File: config.mk
export PLATFORM = asap7
export DESIGN_NAME = h_sync
export DESIGN_NICKNAME = d
export VERILOG_FILES = /design/src/rtl/h_sync.sv
export SDC_FILE = /design/constraint.sdc
export NUM_CORES = 1
export LEC_CHECK = 0
export ABC_AREA = 1
export BUFFER_PORTS_ARGS = -buffer_cell BUFx3_ASAP7_75t_R
export CORE_MARGIN = 1.5
export CORE_UTILIZATION = 43
export CORNER = TC
export CTS_CLUSTER_SIZE = 30
export DETAILED_ROUTE_END_ITERATION = 8
export PLACE_DENSITY_LB_ADDON = 0.12
export SYNTH_ARGS = -nofsm -noshare
export SYNTH_HDL_FRONTEND = slang
export SYNTH_SLANG_ARGS = --single-unit
export TNS_END_PERCENT = 30
File: constraint.sdc
# times in ps, capacitances in fF
create_clock -name clk -period 300 [get_ports clk]
set_input_delay 15 -clock clk [delete_from_list [all_inputs] [get_ports clk]]
set_output_delay 15 -clock clk [all_outputs]
set_load 1 [all_outputs]
File: src/rtl/h_sync.sv
// Horizontal VGA timing: pixel-rate enable, column counter, hsync / scan-on / end-of-line.
// Optional macro HSYNC_EXT_TICK_EN replaces the internal clock divider with an external ext_tick input.
module h_sync #(
  parameter int   H_DISPLAY = 640,
  parameter int   H_FRONT   = 16,
  parameter int   H_SYNC    = 96,
  parameter int   H_BACK    = 48,
  parameter int   CLK_DIV   = 4,
  parameter logic SYNC_POL  = 1'b0
) (
  input  logic       clk,
  input  logic       reset,
`ifdef HSYNC_EXT_TICK_EN
  input  logic       ext_tick,
`endif
  output logic       p_tick,
  output logic [9:0] pixel_x,
  output logic       h_end,
  output logic       hsync,
  output logic       h_scan_on
);

  localparam int H_TOTAL    = H_DISPLAY + H_FRONT + H_SYNC + H_BACK;
  localparam int SYNC_START = H_DISPLAY + H_FRONT;
  localparam int SYNC_END   = SYNC_START + H_SYNC - 1;

  localparam logic [9:0] X_LAST     = 10'(H_TOTAL - 1);
  localparam logic [9:0] X_SYNC_BEG = 10'(SYNC_START);
  localparam logic [9:0] X_SYNC_END = 10'(SYNC_END);
  localparam logic [9:0] X_DISPLAY  = 10'(H_DISPLAY);

  if (H_TOTAL > 1024) begin : g_total_check
    $error("h_sync: H_TOTAL does not fit the 10-bit pixel_x counter");
  end
  if (CLK_DIV < 1) begin : g_div_check
    $error("h_sync: CLK_DIV must be at least 1");
  end

  logic w_tick;

`ifdef HSYNC_EXT_TICK_EN
  assign w_tick = ext_tick;
`else
  localparam int DIV_W = (CLK_DIV > 1) ? $clog2(CLK_DIV) : 1;
  localparam logic [DIV_W-1:0] DIV_LAST = DIV_W'(CLK_DIV - 1);

  logic [DIV_W-1:0] r_div_cnt;

  // With CLK_DIV = 1 the counter sits at 0 and the tick is permanently true.
  assign w_tick = (r_div_cnt == DIV_LAST);

  always_ff @(posedge clk) begin
    if (reset) begin
      r_div_cnt <= '0;
    end else if (w_tick) begin
      r_div_cnt <= '0;
    end else begin
      r_div_cnt <= r_div_cnt + 1'b1;
    end
  end
`endif

  logic [9:0] r_pixel_x;
  logic [9:0] w_x_next;
  logic       r_hsync;
  logic       r_scan_on;
  logic       w_hsync_next;
  logic       w_scan_next;

  // Decodes are taken from the next column so they update on the same edge as pixel_x.
  always_comb begin
    w_x_next = r_pixel_x;
    if (w_tick) begin
      w_x_next = (r_pixel_x == X_LAST) ? 10'd0 : r_pixel_x + 10'd1;
    end
    w_hsync_next = ((w_x_next >= X_SYNC_BEG) && (w_x_next <= X_SYNC_END)) ? SYNC_POL : ~SYNC_POL;
    w_scan_next  = (w_x_next < X_DISPLAY);
  end

  always_ff @(posedge clk) begin
    if (reset) begin
      r_pixel_x <= 10'd0;
      r_hsync   <= ~SYNC_POL;
      r_scan_on <= 1'b1;
    end else begin
      r_pixel_x <= w_x_next;
      r_hsync   <= w_hsync_next;
      r_scan_on <= w_scan_next;
    end
  end

  assign p_tick    = w_tick & ~reset;
  assign pixel_x   = r_pixel_x;
  assign h_end     = (r_pixel_x == X_LAST);
  assign hsync     = r_hsync;
  assign h_scan_on = r_scan_on;

endmodule

==> results of run 1 <==
[metrics by stage]
step                std cells  total power (W)  cell area, um^2  utilization [%]
floorplan                  96        0.0000641             11.7                -
global placement          147        0.0000659             14.1             56.0
detailed placement        147        0.0000659             14.1             56.0
CTS                       151        0.0000914             14.4             57.1
global route              151        0.0000934             14.4             57.1
finish                    151        0.0000906             14.4             57.1
[power by group]
| group | switching (W) | total [W] | internal (W) |
|---|---|---|---|
| Clock | 0.0000166 | 0.0000269 | 0.0000104 |
| Combinational | 0.00000348 | 0.00000627 | 0.00000278 |
| Sequential | 0.00000120 | 0.0000574 | 0.0000562 |
[critical path, cell delays in order (launching register included)]
cell and delay, ps:
DFFHQNx1 71, NOR2x2 20, NAND2x2 25, INVx4 12, NAND2x2 16, NOR2x1 28, XOR2x2 46, NOR3x1 22
NAND2x2 13
[per-layer routing]
metal / global-route usage, % / wire (um) / up-vias
M3: 7.32 / 87 / 23
M2: 7.93 / 73 / 388
M6: 0 / 0 / 0
M7: 0 / 0 / -
M1: - / - / 322
M5: 1.66 / 6 / 0
M4: 1.82 / 14 / 11
[registers in the layout, summed over array words and instances, names as in the netlist]
signal     count
pixel_x       10
hsync          1
r_div_cnt      2
h_scan_on      1
[cell type report]
| class | instances | area share, % |
|---|---|---|
| clock buffer | 3 | 1.52 |
| timing repair buffer | 16 | 9.63 |
| sequential | 14 | 28.4 |
| multi-input combinational | 60 | 45.8 |
| tap | 36 | 7.29 |
| inverter | 22 | 7.40 |
[worst max path at each step]
| stage | cells past startpoint | slack [ps] | end | start |
|---|---|---|---|---|
| 2_1_floorplan | 8 | 46 | hsync | pixel_x[1] |
| 3_3_place_gp | 8 | 32 | hsync | pixel_x[1] |
| 3_5_place_dp | 8 | 30 | hsync | pixel_x[1] |
| 4_1_cts | 8 | 33 | hsync | pixel_x[1] |
| 5_1_grt | 8 | 25 | hsync | pixel_x[1] |
| 6_report | 8 | 36 | hsync | pixel_x[1] |
[cell usage in the layout, fill, tap and decap left out, types with 4 or more instances in the layout]
cell      instances
AND2x2            7
AND3x1            4
BUFx2             4
BUFx3            15
DFFHQNx1         14
INVx1            17
INVx2             4
NAND2x1           7
NAND2x2           5
NOR2x1           13
NOR2x2            5
[kinds of logic after synthesis]
logic type | Yosys count | synth area share (%)
compound gates | 11 | 10.1
flops | 14 | 34.8
simple gates | 46 | 41.7
buf+inv | 22 | 9.07
xor+xnor | 3 | 4.35
==> results.py, run 1 <==
metrics = {
    "setup_path": {
        "cp.arrival_ps": 296,
        "rrSetupSlack_ps": 36,
        "cp-end-kind": "register",
        "worstSetupPathType": "register to register",
        "r2r-start": "pixel_x[1]",
        "worstReg2RegEnd": "hsync",
        "crit_fanout": 4,
        "critPathLaunchType": "register",
        "required_ps": 332,
        "r2r_cells": 8,
    },
    "global_routing": {
        "grt_max_degree": 9,
        "grt-ovfl-total": 0,
        "grt_pass1_wl_um": 328,
        "grt_pass1_vias": 769,
        "grt_usage_pct": 3.82,
    },
    "sta": {
        "setup-violations-final": 0,
        "setup_tns_ps": 0,
        "max_freq_mhz": 3790,
        "rsz0062_at_grt": "false",
        "layout_min_cycle_time_ps": 264,
        "min_period_over_period_pct": 88.0,
        "hold_viol": 0,
        "slew_headroom_pct": 83.0,
        "whs_ps": 2.65,
        "worst_pin_slew_ps": 54.3,
        "slew_viol_final": 0,
        "clock_skew_ps": 2.91,
        "setup_ws_ps": 36.0,
    },
    "floorplanning": {
        "dieArea_um2": 67.6,
        "core_um2": 25.2,
        "rows": 18,
        "io_pins": 16,
        "die_height_um": 8.22,
        "start_util_pct": 46.6,
        "die_w_um": 8.22,
    },
    "status": {
        "status": "completed",
    },
    "detailed_routing": {
        "viasPerCell": 4.93,
        "wl_um": 182,
        "ant_nets": 0,
        "wl_per_cell_um": 1.21,
        "first_pass_iters": 2,
        "first_iter_violations": 9,
        "drc": 0,
        "route.vias.total": 744,
    },
    "clocking": {
        "htree_num_levels": 1,
        "clkTransAtPathRegs_ps": 25,
        "cts_tree": "done",
        "clockBufferDepth": 2,
        "cts_setup_buffers": 0,
        "cts_buffers": 3,
        "cts_resized": 0,
        "cts_hold_buf": 1,
        "clock-sinks": 14,
        "ctsRootBufferMaster": "BUFx2",
        "clock_latency_ps": 42,
    },
    "final_layout": {
        "final_layout_size_suffix_gt1_share_pct": 39.1,
        "fillers": 157,
        "final-seq-area_um2": 4.08,
        "nets": 119,
        "num_antenna_cells": 0,
        "multiInputGateArea_um2": 6.59,
        "area_delta_synth_final_pct": 22.6,
    },
    "hold_path": {
        "hold_start": "reset",
        "hp-class": "input port to register",
        "holdPathEnd": "pixel_x[7]",
        "worstHoldPathCells": 3,
    },
    "yosys": {
        "synth_area_um2": 11.7,
        "synth_seq_cells": 14,
        "synth_flop_cell": "DFFHQNx1",
        "netlist_top_cells_count": "17 x INVx1, 14 x DFFHQNx1, 13 x NOR2x1, 7 x AND2x2, 7 x NAND2x1",
        "syn_inst": 96,
        "ys_top_cells_by_area": "DFFHQNx1 35%, NOR2x1 9.7%, INVx1 6.3%",
        "netlist.area_leader.share_pct": 34.8,
        "ys_seq_area_share_pct": 34.8,
        "synth_fp_nets": 98,
        "yosysWarningCount": 1,
        "async_flop_share_pct": 0,
        "synth.avg_cell_area_um2": 0.122,
        "synth.distinct_cells": 19,
        "synth_area_leader_cell": "DFFHQNx1",
        "synth.most_common_cell": "INVx1",
    },
    "pwr": {
        "ir_drop_mv": 2.59,
        "p_per_area_nw_per_um2": 6300,
        "p_leak_nw": 13.7,
    },
    "place": {
        "port_buffers": 15,
        "place_congestion": 0.513,
        "post-place-ws_ps": 29.5,
        "hpwl_um": 159,
    },
    "run": {
        "cap_violations": 0,
    },
}
No activity file was read; power rests on OpenSTA's default activity.
==> run 2, diff against run 1 <==
--- a/config.mk
+++ b/config.mk
@@ -13,6 +13,7 @@
 export CTS_CLUSTER_SIZE = 30
 export DETAILED_ROUTE_END_ITERATION = 8
 export PLACE_DENSITY_LB_ADDON = 0.12
+export RECOVER_POWER = 25
 export SYNTH_ARGS = -nofsm -noshare
 export SYNTH_HDL_FRONTEND = slang
 export SYNTH_SLANG_ARGS = --single-unit
==> run 2 against run 1 <==
Net effect: first-iteration DRC count unchanged; global-route usage unchanged; critical path depth increased by 1; via count decreased by 0.27%; largest cell class unchanged; largest power group unchanged.
==> results.py, run 2 (synthesis results as in run 1) <==
metrics = {
    "final_layout": {
        "instances_no_fill": 151,
        "area_delta_synth_final_pct": 21.5,
        "final_layout_size_suffix_gt1_share_pct": 37.4,
        "largest_register_ffs": 10,
        "final_cell_mix": "18 x INVx1, 14 x NOR2x1, 14 x DFFHQNx1",
        "stdcell_area_um2": 14.3,
        "final-seq-area_um2": 4.08,
        "multiInputGateArea_um2": 6.53,
        "num_antenna_cells": 0,
        "fillers": 162,
        "nets": 119,
        "final_common_cell": "INVx1",
    },
    "place": {
        "hpwl_um": 159,
        "port_buffers": 15,
        "place_congestion": 0.513,
        "dp_cells": 147,
        "dpl_cell_area_um2": 14.1,
    },
    "setup_path": {
        "crit_chain": "NOR2x1 > NAND2x2 > NOR2x2 > XOR2x1 > NOR2x2 > INVx1 > NOR2x1 > NOR2x1 > NAND2x2",
        "crit_fanout": 8,
        "cp.arrival_ps": 301,
        "cpMaxStageDelayCell": "DFFHQNx1",
        "crit_family": "simple AND/OR/NAND/NOR gates",
        "required_ps": 330,
        "worstSetupPathType": "register to register",
        "cp-end-kind": "register",
        "worst-path-buf-inv": 1,
        "critPathLaunchType": "register",
        "max_stage_delay_ps": 62,
        "path_common_cell": "NOR2x1",
    },
    "hold_path": {
        "hp-class": "input port to register",
    },
    "run": {
        "cap_violations": 0,
    },
    "clocking": {
        "htree_num_levels": 1,
        "clock-sinks": 14,
        "cts_hold_buf": 1,
        "ctsRootBufferMaster": "BUFx2",
        "cts_setup_buffers": 0,
        "clockBufferDepth": 2,
        "cts_buffers": 3,
        "clkTransAtPathRegs_ps": 25,
        "clock_latency_ps": 42,
        "cts_tree": "done",
        "cts_resized": 0,
    },
    "global_routing": {
        "grt_pass1_wl_um": 328,
        "grt_usage_pct": 3.82,
        "grt_max_degree": 9,
        "grt-ovfl-total": 0,
        "grt_pass1_vias": 769,
    },
    "pwr": {
        "ir_drop_mv": 2.59,
        "p_per_area_nw_per_um2": 6330,
        "p_leak_nw": 13.3,
    },
    "detailed_routing": {
        "drc": 0,
        "ant_nets": 0,
        "first_pass_iters": 2,
        "viasPerCell": 4.91,
        "wl_per_cell_um": 1.21,
        "dr_wl_m4_um": 13,
        "route.vias.total": 742,
        "drt-m2-wl_um": 74,
        "wl_um": 182,
        "m3_length_um": 86,
        "first_iter_violations": 9,
    },
    "sta": {
        "slew_headroom_pct": 71.7,
        "clock_skew_ps": 2.91,
        "max_freq_mhz": 3690,
        "whs_ps": 2.58,
        "rsz0062_at_grt": "false",
        "worst_pin_slew_ps": 90.4,
        "min_period_over_period_pct": 90.4,
        "hold_viol": 0,
        "slew_viol_final": 0,
        "setup-violations-final": 0,
        "setup_tns_ps": 0,
        "layout_min_cycle_time_ps": 271,
    },
    "floorplanning": {
        "die_w_um": 8.22,
        "dieArea_um2": 67.6,
        "core_um2": 25.2,
        "rows": 18,
        "io_pins": 16,
        "die_height_um": 8.22,
        "start_util_pct": 46.6,
    },
    "status": {
        "status": "completed",
    },
}
## run 2: cell types whose count changed in the layout (fill, tap and decap cells not counted)
cell    delta
BUFx2      +4
BUFx3      -4
INVx1      +1
INVx2      -1
NOR2x1     +1
NOR2x2     -1
## run 2: path summary, 6_finish.rpt
| kind | end | slack, ps | cells after the start | from |
|---|---|---|---|---|
| worst max-delay path | hsync | 29 | 9 | r_div_cnt[0] |
| worst min-delay path | pixel_x[7] | 3 | 3 | reset |
| worst max register to register | hsync | 29 | 9 | r_div_cnt[0] |
| worst min register to register | r_div_cnt[0] | 65 | 1 | r_div_cnt[0] |
## run 2: area by class of cell
| class | count | area share, % |
|---|---|---|
| Multi-Input combinational cell | 60 | 45.8 |
| Sequential cell | 14 | 28.6 |
| Timing Repair Buffer | 16 | 9.30 |
| Inverter | 22 | 7.36 |
| Tap cell | 36 | 7.36 |
| Clock buffer | 3 | 1.53 |
## run 2: worst register-to-register path: cells and delay by family, from the launching register on
kind	cells	stage delay (ps)
and+or+nand+nor	7	154
DFF	1	62
xor gates and xnor gates	1	32
buffers and inverters	1	11
## run 2: per-layer routing
metal	track usage, %	part of all wire [%]	vias to the layer above
M4	1.82	7.1	11
M6	0	0	0
M1	-	-	322
M7	0	0	-
M2	7.93	41	388
M3	7.32	47	21
M5	1.66	3.3	0
## run 2: where the power goes
| group | internal [W] | switching, W |
|---|---|---|
| Clock | 0.0000104 | 0.0000165 |
| Sequential | 0.0000562 | 0.000000905 |
| Combinational | 0.00000271 | 0.00000348 |
| Total | 0.0000693 | 0.0000209 |
## run 2: per-stage QoR
| step | setup WS (ps) | util, % | power, W |
|---|---|---|---|
| 2_1_floorplan | 46.1 | - | 0.0000641 |
| 3_3_place_gp | 31.8 | 56.0 | 0.0000659 |
| 3_5_place_dp | 29.5 | 56.0 | 0.0000659 |
| 4_1_cts | 32.8 | 57.1 | 0.0000914 |
| 5_1_grt | 19.0 | 56.6 | 0.0000930 |
| 6_report | 28.7 | 56.6 | 0.0000902 |
